$ cat src/rtl/reducer_request_scheduler.sv
// reducer_request_scheduler
// Shares a single Payne-Hanek reducer between two requesters. A round-robin
// arbiter picks one operand at a time. Operands the reducer cannot handle
// (Inf/NaN, or magnitudes too small for its table index) are answered
// directly. All other operands are issued once and held stable on
// red_data_in while the reducer works. A watchdog abandons a reduction whose
// out_valid never arrives. Each result leaves with its tag on one
// valid/ready port.
module reducer_request_scheduler #(
    parameter int TAG_W   = 4,
    parameter int TIMEOUT = 15
) (
    input  logic             clk,
    input  logic             rst,
    input  logic             req0_valid,
    output logic             req0_ready,
    input  logic [31:0]      req0_data,
    input  logic [TAG_W-1:0] req0_tag,
    input  logic             req1_valid,
    output logic             req1_ready,
    input  logic [31:0]      req1_data,
    input  logic [TAG_W-1:0] req1_tag,
    output logic             red_in_valid,
    output logic [31:0]      red_data_in,
    input  logic             red_out_valid,
    input  logic [4:0]       red_q,
    input  logic [63:0]      red_f,
    output logic             rsp_valid,
    input  logic             rsp_ready,
    output logic             rsp_src,
    output logic [TAG_W-1:0] rsp_tag,
    output logic [31:0]      rsp_x,
    output logic [4:0]       rsp_q,
    output logic [63:0]      rsp_f,
    output logic [2:0]       rsp_flags,
    output logic             busy
);

    localparam int CNT_W = (TIMEOUT > 2) ? $clog2(TIMEOUT) : 1;
    localparam logic [CNT_W-1:0] CNT_LAST = CNT_W'(TIMEOUT - 1);

    typedef enum logic [1:0] {
        IDLE  = 2'd0,
        ISSUE = 2'd1,
        WAIT  = 2'd2,
        RESP  = 2'd3
    } state_t;

    state_t             state_reg;
    logic               rr_reg;
    logic [CNT_W-1:0]   cnt_reg;
    logic               red_in_valid_reg;
    logic [31:0]        red_data_in_reg;
    logic               rsp_valid_reg;
    logic               rsp_src_reg;
    logic [TAG_W-1:0]   rsp_tag_reg;
    logic [31:0]        rsp_x_reg;
    logic [4:0]         rsp_q_reg;
    logic [63:0]        rsp_f_reg;
    logic [2:0]         rsp_flags_reg;

    // Requester inputs gathered into index-addressable form
    logic [1:0]         req_valid;
    logic [31:0]        req_data [2];
    logic [TAG_W-1:0]   req_tag  [2];
    logic [1:0]         ready_vec;

    logic               idle;
    logic               grant_idx;
    logic               handshake;
    logic [31:0]        sel_data;
    logic [TAG_W-1:0]   sel_tag;
    logic [7:0]         sel_exp;

    assign req_valid   = {req1_valid, req0_valid};
    assign req_data[0] = req0_data;
    assign req_data[1] = req1_data;
    assign req_tag[0]  = req0_tag;
    assign req_tag[1]  = req1_tag;

    assign idle      = (state_reg == IDLE);
    // A lone requester wins outright; contention is settled by the rr pointer
    assign grant_idx = (req_valid[0] & req_valid[1]) ? rr_reg : req_valid[1];
    assign handshake = idle & ~rst & (|req_valid);
    assign sel_data  = req_data[grant_idx];
    assign sel_tag   = req_tag[grant_idx];
    assign sel_exp   = sel_data[30:23];

    genvar gi;
    generate
        for (gi = 0; gi < 2; gi++) begin : g_ready
            assign ready_vec[gi] = idle & ~rst & req_valid[gi] & (grant_idx == 1'(gi));
        end
    endgenerate

    assign req0_ready   = ready_vec[0];
    assign req1_ready   = ready_vec[1];
    assign busy         = (state_reg != IDLE);
    assign red_in_valid = red_in_valid_reg;
    assign red_data_in  = red_data_in_reg;
    assign rsp_valid    = rsp_valid_reg;
    assign rsp_src      = rsp_src_reg;
    assign rsp_tag      = rsp_tag_reg;
    assign rsp_x        = rsp_x_reg;
    assign rsp_q        = rsp_q_reg;
    assign rsp_f        = rsp_f_reg;
    assign rsp_flags    = rsp_flags_reg;

    // Scheduler FSM: grant/classify, single-cycle issue, watchdog wait, hold response
    always_ff @(posedge clk or posedge rst) begin
        if (rst) begin
            state_reg        <= IDLE;
            rr_reg           <= 1'b0;
            cnt_reg          <= '0;
            red_in_valid_reg <= 1'b0;
            red_data_in_reg  <= '0;
            rsp_valid_reg    <= 1'b0;
            rsp_src_reg      <= 1'b0;
            rsp_tag_reg      <= '0;
            rsp_x_reg        <= '0;
            rsp_q_reg        <= '0;
            rsp_f_reg        <= '0;
            rsp_flags_reg    <= '0;
        end else begin
            case (state_reg)
                IDLE: begin
                    if (handshake) begin
                        rr_reg      <= ~grant_idx;
                        rsp_src_reg <= grant_idx;
                        rsp_tag_reg <= sel_tag;
                        rsp_x_reg   <= sel_data;
                        rsp_q_reg   <= '0;
                        rsp_f_reg   <= '0;
                        if (sel_exp == 8'hFF) begin
                            // Inf/NaN: no meaningful reduction exists
                            rsp_flags_reg <= 3'b010;
                            rsp_valid_reg <= 1'b1;
                            state_reg     <= RESP;
                        end else if (sel_exp < 8'd150) begin
                            // Below 2^23 the reducer's table index would wrap
                            rsp_flags_reg <= 3'b001;
                            rsp_valid_reg <= 1'b1;
                            state_reg     <= RESP;
                        end else begin
                            rsp_flags_reg    <= 3'b000;
                            red_in_valid_reg <= 1'b1;
                            red_data_in_reg  <= sel_data;
                            state_reg        <= ISSUE;
                        end
                    end
                end
                ISSUE: begin
                    red_in_valid_reg <= 1'b0;
                    cnt_reg          <= '0;
                    state_reg        <= WAIT;
                end
                WAIT: begin
                    // A real result beats a watchdog expiry in the same cycle
                    if (red_out_valid) begin
                        rsp_q_reg     <= red_q;
                        rsp_f_reg     <= red_f;
                        rsp_flags_reg <= 3'b000;
                        rsp_valid_reg <= 1'b1;
                        state_reg     <= RESP;
                    end else if (cnt_reg == CNT_LAST) begin
                        rsp_q_reg     <= '0;
                        rsp_f_reg     <= '0;
                        rsp_flags_reg <= 3'b100;
                        rsp_valid_reg <= 1'b1;
                        state_reg     <= RESP;
                    end else begin
                        cnt_reg <= cnt_reg + 1'b1;
                    end
                end
                RESP: begin
                    if (rsp_ready) begin
                        rsp_valid_reg <= 1'b0;
                        state_reg     <= IDLE;
                    end
                end
                default: state_reg <= IDLE;
            endcase
        end
    end

endmodule

$ cat config.mk
export PLATFORM = ihp-sg13g2
export DESIGN_NAME = reducer_request_scheduler
export DESIGN_NICKNAME = d
export VERILOG_FILES = /design/src/rtl/reducer_request_scheduler.sv
export SDC_FILE = /design/constraint.sdc
export NUM_CORES = 1
export LEC_CHECK = 0
export BUFFER_PORTS_ARGS = -buffer_cell sg13g2_buf_2
export CAP_MARGIN = 20
export CORE_ASPECT_RATIO = 1.25
export CORE_MARGIN = 17
export CORE_UTILIZATION = 53
export DETAILED_ROUTE_END_ITERATION = 10
export GPL_TIMING_DRIVEN = 0
export PLACE_DENSITY = 0.85
export SYNTH_ARGS = -nofsm -noshare
export SYNTH_HDL_FRONTEND = slang
export SYNTH_SLANG_ARGS = --single-unit
export TNS_END_PERCENT = 100
$ cat constraint.sdc
create_clock -name clk -period 4.5 [get_ports clk]
set_clock_uncertainty 0.1 [all_clocks]
set_input_delay 0.225 -clock clk [delete_from_list [all_inputs] [get_ports clk]]
set_output_delay 0.225 -clock clk [all_outputs]
set_load 0.005 [all_outputs]
==> results of run 1 <==
-- metrics by stage --
step | instances | instance area [sq um]
floorplan | 593 | 11900
global placement | 885 | 14600
detailed placement | 939 | 15000
CTS | 1077 | 17800
global route | 1077 | 17800
finish | 1077 | 17800
-- worst max-delay path, cell delays in order, from the launching register on --
cell and delay, ns:
dfrbpq_1 0.17, buf_4 0.09, buf_1 0.16, inv_1 0.07, buf_1 0.16, nor3_1 0.13
buf_2 0.16, buf_2 0.12, buf_1 0.17, buf_2 0.14, buf_1 0.19, nand2_1 0.11
o21ai_1 0.07
-- power breakdown --
group          internal (mW)  switching, mW
clock                   1.06          0.495
combinational          0.760          0.727
sequential              2.66          0.233
-- kinds of logic (layout without fill, tap and decap cells) --
group	Yosys count	after routing	synth area share [%]
compound gates	110	110	8.91
mux	92	92	14.0
flops	150	150	61.5
buf+inv	114	598	7.05
simple gates	127	127	8.57
-- what timing repair did --
item | CTS | global route
endpoints found under the hold margin | 75 | 0
hold buffers | 79 | 0
setup buffers | 0 | 0
-- cell usage after synthesis, drive strengths merged --
master | count | area share, %
and2 | 7 | 0.53
a221oi | 4 | 0.49
mux2 | 92 | 14
nor3 | 6 | 0.52
nand4 | 2 | 0.18
dfrbpq | 150 | 62
nand2b | 4 | 0.30
a22oi | 7 | 0.64
nor2 | 10 | 0.61
buf | 33 | 3.4
o21ai | 82 | 6.2
or2 | 3 | 0.23
a21o | 9 | 0.96
nand3b | 2 | 0.21
inv | 81 | 3.7
nor4 | 2 | 0.27
nor2b | 4 | 0.33
nand3 | 3 | 0.23
nand2 | 83 | 5.0
and3 | 1 | 0.11
a21oi | 8 | 0.61
-- layout make-up --
class / count / area [sq um]
fill: 707 / 3930
inverter: 81 / 441
clock buffer: 49 / 1500
multi-input combinational: 329 / 3760
buffer: 33 / 401
sequential: 150 / 7350
clock inverter: 10 / 54.4
timing repair buffer: 425 / 4330
-- path summary, 6_finish.rpt --
| path | startpoint | to |
|---|---|---|
| worst min-delay path | req1_data[13] | rsp_x[13]$_DFFE_PP0P_ |
| worst max-delay path | state_reg[1]$_DFFE_PP0P_ | rsp_f[5]$_DFFE_PP0P_ |
| worst max register to register | state_reg[1]$_DFFE_PP0P_ | rsp_f[5]$_DFFE_PP0P_ |
| max in group asynchronous | rst | rsp_x[21]$_DFFE_PP0P_ |
| min in group asynchronous | rst | rsp_x[16]$_DFFE_PP0P_ |
| worst min register to register | red_in_valid$_DFFE_PP0P_ | red_in_valid$_DFFE_PP0P_ |
-- layer usage --
metal	wire length, um	vias up	GRT usage (%)
Metal1	-	3033	-
Metal3	16100	361	21.4
Metal2	18000	3078	35.2
Metal5	21	-	0
Metal4	2540	6	1.75
==> impl_metrics.py, run 1 <==
metrics = {
    "status": {
        "run_status": "finished, violations left",
        "violations": "max-fanout violations",
    },
    "yosys": {
        "ys_seq_area_share_pct": 61.5,
        "syn_inst": 593,
        "yosysWarnings": 1,
        "synthesis.nets": 740,
        "synthDistinctLibCells": 27,
        "synth.avg_cell_area_sq_um": 20.1,
        "synth_area_sq_mm": 0.0119,
        "synth-seq-cells": 150,
    },
    "die": {
        "die_w_um": 168,
        "tap_cells": 0,
        "ioPinCount": 293,
        "die_y_um": 202,
        "num_rows": 43,
        "die-area_sq_mm": 0.0340,
        "start_util_pct": 54.9,
        "core_area_sq_mm": 0.0218,
    },
    "worst_setup_path": {
        "required_ns": 4.62,
        "worst-setup-path-type": "reg -> reg",
        "cp-end-kind": "flop",
        "startpoint_type": "flop",
        "ff2ff_setup_slack_ns": 2.51,
        "critPathArrivalTime_ns": 2.11,
        "reg2reg_depth": 12,
        "critPathMaxFanout": 8,
    },
    "timing": {
        "finalHoldViolCount": 0,
        "hold_slack_ns": 0.0579,
        "slew_headroom_pct": 88.4,
        "drv_fanout": 1,
        "worst_slew_pin_slew_ns": 0.291,
        "timing.setup.tns_ns": 0,
        "final.min_clock_period_ns": 1.99,
        "fmaxAchievable_mhz": 503,
        "drv_slew": 0,
        "finalSetupViolCount": 0,
        "period_share_pct": 44.2,
        "worst_slack_ns": 2.51,
        "rsz0062_at_grt": "no",
    },
    "final_layout": {
        "largest_reg_flops": 64,
        "nNetsFinal": 1216,
        "mostFrequentLayoutCells": "buf_2, dfrbpq_1, mux2_1",
        "post_route_cells_drive_above_1_share_pct": 33.8,
        "utilization_pct": 81.9,
        "syn2layout_area_growth_pct": 49.3,
        "final_common_cell": "buf_2",
        "diodes": 0,
    },
    "placed_design": {
        "io_buffer_count": 292,
        "place_ws_ns": 2.61,
        "dpl.hpwl_um": 23800,
        "place_congestion": 0.598,
    },
    "drt": {
        "num_vias": 6478,
        "via_per_inst": 6.01,
        "dr.pass1.iters": 5,
        "drtIter0Drc": 489,
        "drt-total-wl_um": 36700,
        "drc": 0,
        "drtAntennaViolNets": 0,
        "wire_per_inst_um": 34.1,
    },
    "power": {
        "power_density_mw_per_mm2": 333,
        "report.power.total_mw": 5.93,
        "power_leakage_nw": 439,
        "vdd_drop_max_mv": 3.07,
    },
    "clock_tree": {
        "clk_latency_ns": 0.37,
        "cts_resized": 0,
        "clkSlewWorstSetupHoldPaths_ns": 0.03,
        "clock_path_buffers": 3,
        "cts_root_buf": "buf_8",
        "htree_levels": 5,
        "clock-sinks": 150,
        "tritoncts": "built",
        "cts_inserted_buffers": 49,
    },
    "global_route": {
        "grt_pass1_wl_um": 53400,
        "grt_overflow_total": 0,
        "grt.total_usage_pct": 14.2,
        "grt_pass1_vias": 6611,
        "antenna_found_initial": 0,
        "grt_max_degree": 17,
    },
    "worst_hold_path": {
        "min_path_cells": 3,
        "hold_path.class": "in -> reg",
    },
    "run": {
        "cap_violations": 0,
    },
}
No activity file was read; power rests on OpenSTA's default activity.
==> inputs of run 2 (changes only) <==
--- a/config.mk
+++ b/config.mk
@@ -9,10 +9,10 @@
 export CAP_MARGIN = 20
 export CORE_ASPECT_RATIO = 1.25
 export CORE_MARGIN = 17
-export CORE_UTILIZATION = 53
+export CORE_UTILIZATION = 49
 export DETAILED_ROUTE_END_ITERATION = 10
 export GPL_TIMING_DRIVEN = 0
-export PLACE_DENSITY = 0.85
+export PLACE_DENSITY = 0.79
 export SYNTH_ARGS = -nofsm -noshare
 export SYNTH_HDL_FRONTEND = slang
 export SYNTH_SLANG_ARGS = --single-unit
==> constraint.sdc (replaced) <==
create_clock -name clk -period 1.85 [get_ports clk]
set_clock_uncertainty 0.1 [all_clocks]
set_input_delay 0.0925 -clock clk [delete_from_list [all_inputs] [get_ports clk]]
set_output_delay 0.0925 -clock clk [all_outputs]
set_load 0.005 [all_outputs]
==> run 2 against run 1 <==
  * The run still ends with max-fanout violations unresolved
  * Hold slack hardly changed
  * Flip-flop and latch count did not move
  * Design area increased by 6.4%
  * Highest routed layer unchanged
  * Largest cell class unchanged
  * Worst setup slack lost 2.4 ns
  * Sequential power increased by 140%
  * Via count grew 4.0%
  * First-iteration DRC count is 2.0% lower
  * Combinational power grew 150%
==> impl_metrics.py, run 2 (same netlist as run 1, synthesis figures left out) <==
metrics = {
    "status": {
        "run_status": "finished, violations left",
        "violations": "max-fanout violations",
    },
    "die": {
        "core_area_sq_mm": 0.0237,
        "start_util_pct": 50.5,
        "ioPinCount": 293,
        "die-area_sq_mm": 0.0362,
        "die_w_um": 174,
        "num_rows": 45,
        "die_y_um": 209,
        "tap_cells": 0,
    },
    "drt": {
        "drc": 0,
        "dr.pass1.iters": 4,
        "via_per_inst": 5.88,
        "wire_per_inst_um": 32.8,
        "drtAntennaViolNets": 0,
        "num_vias": 6735,
        "drt-total-wl_um": 37600,
        "drtIter0Drc": 479,
    },
    "timing": {
        "timing.setup.tns_ns": 0,
        "fmaxAchievable_mhz": 564,
        "period_share_pct": 95.8,
        "finalSetupViolCount": 0,
        "rsz0062_at_grt": "no",
        "finalHoldViolCount": 0,
        "final.min_clock_period_ns": 1.77,
        "hold_slack_ns": 0.0580,
        "worst_slew_pin_slew_ns": 0.283,
        "drv_fanout": 1,
        "worst_slack_ns": 0.0781,
        "slew_headroom_pct": 88.7,
        "drv_slew": 0,
    },
    "clock_tree": {
        "htree_levels": 5,
        "clock_path_buffers": 3,
        "tritoncts": "built",
        "clk_latency_ns": 0.36,
        "cts_inserted_buffers": 49,
        "cts_root_buf": "buf_8",
        "clkSlewWorstSetupHoldPaths_ns": 0.02,
        "cts_setup_buffers": 0,
        "clock-sinks": 150,
    },
    "global_route": {
        "grt.total_usage_pct": 13.7,
        "grt_pass1_wl_um": 54600,
        "grt_pass1_vias": 6846,
        "antenna_found_initial": 0,
        "grt_overflow_total": 0,
        "grt_max_degree": 17,
    },
    "worst_setup_path": {
        "crit_end": "rsp_tag[2]$_DFFE_PP0P_",
        "worst-setup-path-type": "reg -> reg",
        "required_ns": 1.99,
        "r2r-end": "rsp_tag[2]$_DFFE_PP0P_",
        "startpoint_type": "flop",
        "cp-end-kind": "flop",
        "reg2reg_depth": 9,
        "r2r-start": "state_reg[0]$_DFFE_PP0P_",
        "critPathMaxFanout": 8,
        "ff2ff_setup_slack_ns": 0.08,
        "cp-startpoint": "state_reg[0]$_DFFE_PP0P_",
        "critPathArrivalTime_ns": 1.91,
    },
    "placed_design": {
        "io_buffer_count": 292,
        "place_ws_ns": -0.0723,
        "place_congestion": 0.612,
        "dpl.hpwl_um": 23000,
    },
    "final_layout": {
        "nFillCells": 763,
        "multi_input_area_sq_mm": 0.00376,
        "syn2layout_area_growth_pct": 58.9,
        "seq_area_sq_mm": 0.00735,
        "post_route_cells_drive_above_1_share_pct": 32.5,
        "final_common_cell": "buf_2",
        "nNetsFinal": 1285,
        "mostFrequentLayoutCells": "buf_2, dfrbpq_1, dlygate4sd3_1",
        "diodes": 0,
        "largest_reg_flops": 64,
    },
    "worst_hold_path": {
        "hold_path.class": "in -> reg",
        "min_path_cells": 5,
    },
    "power": {
        "power_leakage_nw": 513,
        "power_density_mw_per_mm2": 758,
        "vdd_drop_max_mv": 15.2,
    },
    "run": {
        "cap_violations": 0,
    },
}
[run 2: report_power, final]
part	total [mW]	internal [mW]	switching, mW
logic	3.66	1.92	1.75
registers	7.02	6.47	0.548
clock network	3.72	2.58	1.14
[run 2: layer usage]
| metal | track usage, % | wire [um] | share of wire, % |
|---|---|---|---|
| Metal5 | 0 | 14 | 0.037 |
| Metal4 | 0.914 | 2220 | 5.9 |
| Metal3 | 19.8 | 15900 | 42 |
| Metal2 | 36.8 | 19400 | 52 |
[run 2: final cells by class]
class	count	area share, %
sequential	150	38.7
timing repair buffer	494	28.8
multi-input combinational	329	19.8
clock buffer	49	7.92
inverter	81	2.33
buffer	33	2.14
clock inverter	10	0.287
[run 2: worst min-delay path by stage]
| stage | to | from | slack, ns |
|---|---|---|---|
| CTS | rsp_x[30]$_DFFE_PP0P_ | rst | 0.03 |
| global route | rsp_x[30]$_DFFE_PP0P_ | rst | 0.06 |
| detailed placement | state_reg[0]$_DFFE_PP0P_ | rsp_ready | 0.15 |
| finish | rsp_x[30]$_DFFE_PP0P_ | rst | 0.06 |
| floorplan | state_reg[0]$_DFFE_PP0P_ | rsp_ready | 0.07 |
| global placement | state_reg[0]$_DFFE_PP0P_ | rsp_ready | 0.14 |
[run 2: what timing repair did]
action,4_1_cts,5_1_grt
endpoints found under the hold margin,143,0
hold buffers,148,0
setup endpoints to repair,8,33
resized for setup,2,6
pin swaps,0,1
[run 2: worst max-delay path: stages (launching register included)]
cell	delay (ns)
dfrbpq_1	0.17
buf_4	0.07
buf_1	0.13
nor3_2	0.16
nand2b_1	0.14
buf_1	0.13
buf_1	0.16
a22oi_1	0.12
nand2_1	0.08
dlygate4sd3_1	0.39
[run 2: stage by stage]
| stage | instances | utilization [%] | area, sq um | power [mW] |
|---|---|---|---|---|
| final | 1146 | 80.2 | 19000 | 14.4 |
| after global routing | 1146 | 80.2 | 19000 | 14.9 |
| after CTS | 1146 | 80.1 | 19000 | 14.1 |
| after global placement | 885 | 61.7 | 14600 | 10.0 |
| after detailed placement | 939 | 63.3 | 15000 | 10.2 |
| after floorplan | 593 | - | 11900 | 8.39 |
==> inputs of run 3 (changes only) <==
--- a/config.mk
+++ b/config.mk
@@ -13,6 +13,7 @@
 export DETAILED_ROUTE_END_ITERATION = 10
 export GPL_TIMING_DRIVEN = 0
 export PLACE_DENSITY = 0.79
+export SETUP_SLACK_MARGIN = 0.4
 export SYNTH_ARGS = -nofsm -noshare
 export SYNTH_HDL_FRONTEND = slang
 export SYNTH_SLANG_ARGS = --single-unit
==> constraint.sdc (replaced) <==
create_clock -name clk -period 1.85 [get_ports clk]
set_clock_uncertainty 0.1 [all_clocks]
set_input_delay 0.2775 -clock clk [delete_from_list [all_inputs] [get_ports clk]]
set_output_delay 0.2775 -clock clk [all_outputs]
set_load 0.005 [all_outputs]
==> run 3 against run 2 <==
  * Via count shrank 2.0%
  * Power grew 4.3%
  * Fmax grew 16%
  * Flip-flop and latch count is the same
  * The flow still finishes with violations (max-fanout violations)
  * Worst setup slack gained 0.25 ns
==> impl_metrics.py, run 3 (same netlist as run 1, synthesis figures left out) <==
metrics = {
    "placed_design": {
        "io_buffer_count": 292,
        "place_congestion": 0.608,
        "place_ws_ns": -0.0482,
        "dpl.hpwl_um": 23000,
        "dp.cells": 940,
    },
    "die": {
        "ioPinCount": 293,
        "die-area_sq_mm": 0.0362,
        "num_rows": 45,
        "tap_cells": 0,
        "die_y_um": 209,
        "start_util_pct": 50.5,
        "core_area_sq_mm": 0.0237,
        "die_w_um": 174,
    },
    "global_route": {
        "grt_overflow_total": 0,
        "antenna_found_initial": 0,
        "grt_pass1_vias": 6579,
        "grt_pass1_wl_um": 50700,
        "grt_max_degree": 17,
        "grt.total_usage_pct": 12.6,
    },
    "timing": {
        "worst_slew_pin_slew_ns": 0.284,
        "rsz0062_at_grt": "yes",
        "drv_slew": 0,
        "finalHoldViolCount": 0,
        "fmaxAchievable_mhz": 656,
        "hold_slack_ns": 0.0295,
        "period_share_pct": 82.4,
        "finalSetupViolCount": 0,
        "drv_fanout": 1,
        "worst_slack_ns": 0.326,
        "final.min_clock_period_ns": 1.52,
        "slew_headroom_pct": 88.7,
    },
    "drt": {
        "num_vias": 6597,
        "dr.pass1.iters": 5,
        "wl_metal2_um": 19000,
        "dr_wl_metal4_um": 2590,
        "drtAntennaViolNets": 0,
        "via_per_inst": 6.00,
        "drc": 0,
        "drtIter0Drc": 461,
        "drt-total-wl_um": 37700,
        "wl_metal3_um": 16000,
        "wire_per_inst_um": 34.3,
    },
    "clock_tree": {
        "clock_path_buffers": 3,
        "clock-sinks": 150,
        "tritoncts": "built",
        "htree_levels": 5,
        "cts_inserted_buffers": 49,
        "cts_root_buf": "buf_8",
        "clk_latency_ns": 0.36,
        "clkSlewWorstSetupHoldPaths_ns": 0.03,
    },
    "power": {
        "p_sw_mw": 3.62,
        "combPwrFrac_pct": 28.2,
        "switching_share_pct": 24.1,
        "power_leakage_nw": 525,
        "seq_power_share_pct": 46.8,
        "internal-power_mw": 11.4,
        "power_density_mw_per_mm2": 795,
        "vdd_drop_max_mv": 25.3,
        "clockPowerShare_pct": 25.1,
    },
    "final_layout": {
        "diodes": 0,
        "final_common_cell": "buf_2",
        "syn2layout_area_growth_pct": 58.2,
        "instances_no_fill": 1099,
        "post_route_cells_drive_above_1_share_pct": 37.3,
        "nNetsFinal": 1238,
        "mostFrequentLayoutCells": "buf_2, dfrbpq_1, mux2_1",
        "largest_reg_flops": 64,
        "nFillCells": 789,
    },
    "worst_setup_path": {
        "critPathMaxFanout": 8,
        "required_ns": 1.99,
        "worst_path_dominant_cell_family": "buffers and inverters",
        "crit_slowest_cell": "dfrbpq_1",
        "cp-end-kind": "flop",
        "critPathBufInv": 6,
        "startpoint_type": "flop",
        "critPathArrivalTime_ns": 1.66,
        "worstPathCellList": "buf_4 > buf_8 > nor3_2 > nand2b_1 > buf_1 > a221oi_1 > o21ai_1 > buf_8 > buf_16 > buf_16 > mux2_1",
        "max_stage_delay_ns": 0.17,
        "worst-setup-path-type": "reg -> reg",
    },
    "status": {
        "violations": "max-fanout violations",
        "run_status": "finished, violations left",
    },
    "worst_hold_path": {
        "hold_path.class": "in -> reg",
    },
    "run": {
        "cap_violations": 0,
    },
}
-- run 3: changes by cell type in the layout (fill, tap and decap cells not counted), sizes merged --
cell         delta
buf            +25
dlygate4sd3    -72
-- run 3: timing repair --
item                       4_1_cts  5_1_grt
pin swaps                        6        8
setup buffers                   12       12
hold endpoints to repair        71        1
cloned                           0        0
hold buffers                    75        1
setup endpoints to repair      122      118
resized for setup               49       64
-- run 3: final timing paths --
kind | endpoint | slack [ns] | cells after the start | startpoint
worst max-delay path | red_data_in[20]$_DFFE_PP0P_ | 0.33 | 11 | state_reg[1]$_DFFE_PP0P_
worst min-delay path | rsp_f[47]$_DFFE_PP0P_ | 0.03 | 3 | red_f[47]
worst max register to register | red_data_in[20]$_DFFE_PP0P_ | 0.33 | 11 | state_reg[1]$_DFFE_PP0P_
worst min register to register | red_data_in[30]$_DFFE_PP0P_ | 0.18 | 1 | red_data_in[30]$_DFFE_PP0P_
max in group asynchronous | red_data_in[22]$_DFFE_PP0P_ | 0.89 | 5 | rst
min in group asynchronous | rsp_x[30]$_DFFE_PP0P_ | 0.19 | 3 | rst
-- run 3: tightest hold or removal path: cells and delay by family --
family | cells | cell delay [ns]
and+or+nand+nor | 1 | 0.06
buffers and inverters | 1 | 0.06
AOI/OAI and AO/OA | 1 | 0.06
-- run 3: per-stage QoR --
stage | util (%) | setup TNS, ns | area [sq um] | power [mW]
after global placement | 61.7 | 0 | 14600 | 10.0
final | 79.8 | 0 | 18900 | 15.0
after detailed placement | 63.4 | -0.770 | 15000 | 10.2
after floorplan | - | 0 | 12000 | 8.38
after global routing | 79.8 | 0 | 18900 | 15.6
after CTS | 76.9 | 0 | 18200 | 14.2
-- run 3: per-layer routing --
metal,GRT usage (%),share of wire (%)
Metal4,0.489,6.9
Metal3,19.2,43
Metal5,0,0.016
Metal2,32.5,51
-- run 3: area by class of cell --
cell class,count,area [sq um],area share [%]
Clock buffer,49,1500,7.96
Inverter,81,446,2.36
Multi-Input combinational cell,329,3780,20.0
Clock inverter,10,54.4,0.288
Timing Repair Buffer,447,5150,27.3
Sequential cell,150,7350,38.9
Buffer,33,610,3.23
-- run 3: power by group through the flow --
stage                     Combinational, mW  Clock, mW  Sequential [mW]
after floorplan                        1.45          0             6.93
after global placement                 3.08          0             6.94
after detailed placement               3.24          0             6.96
after CTS                              3.52       3.73             6.96
after global routing                   4.52       3.91             7.12
final                                  4.23       3.76             7.02
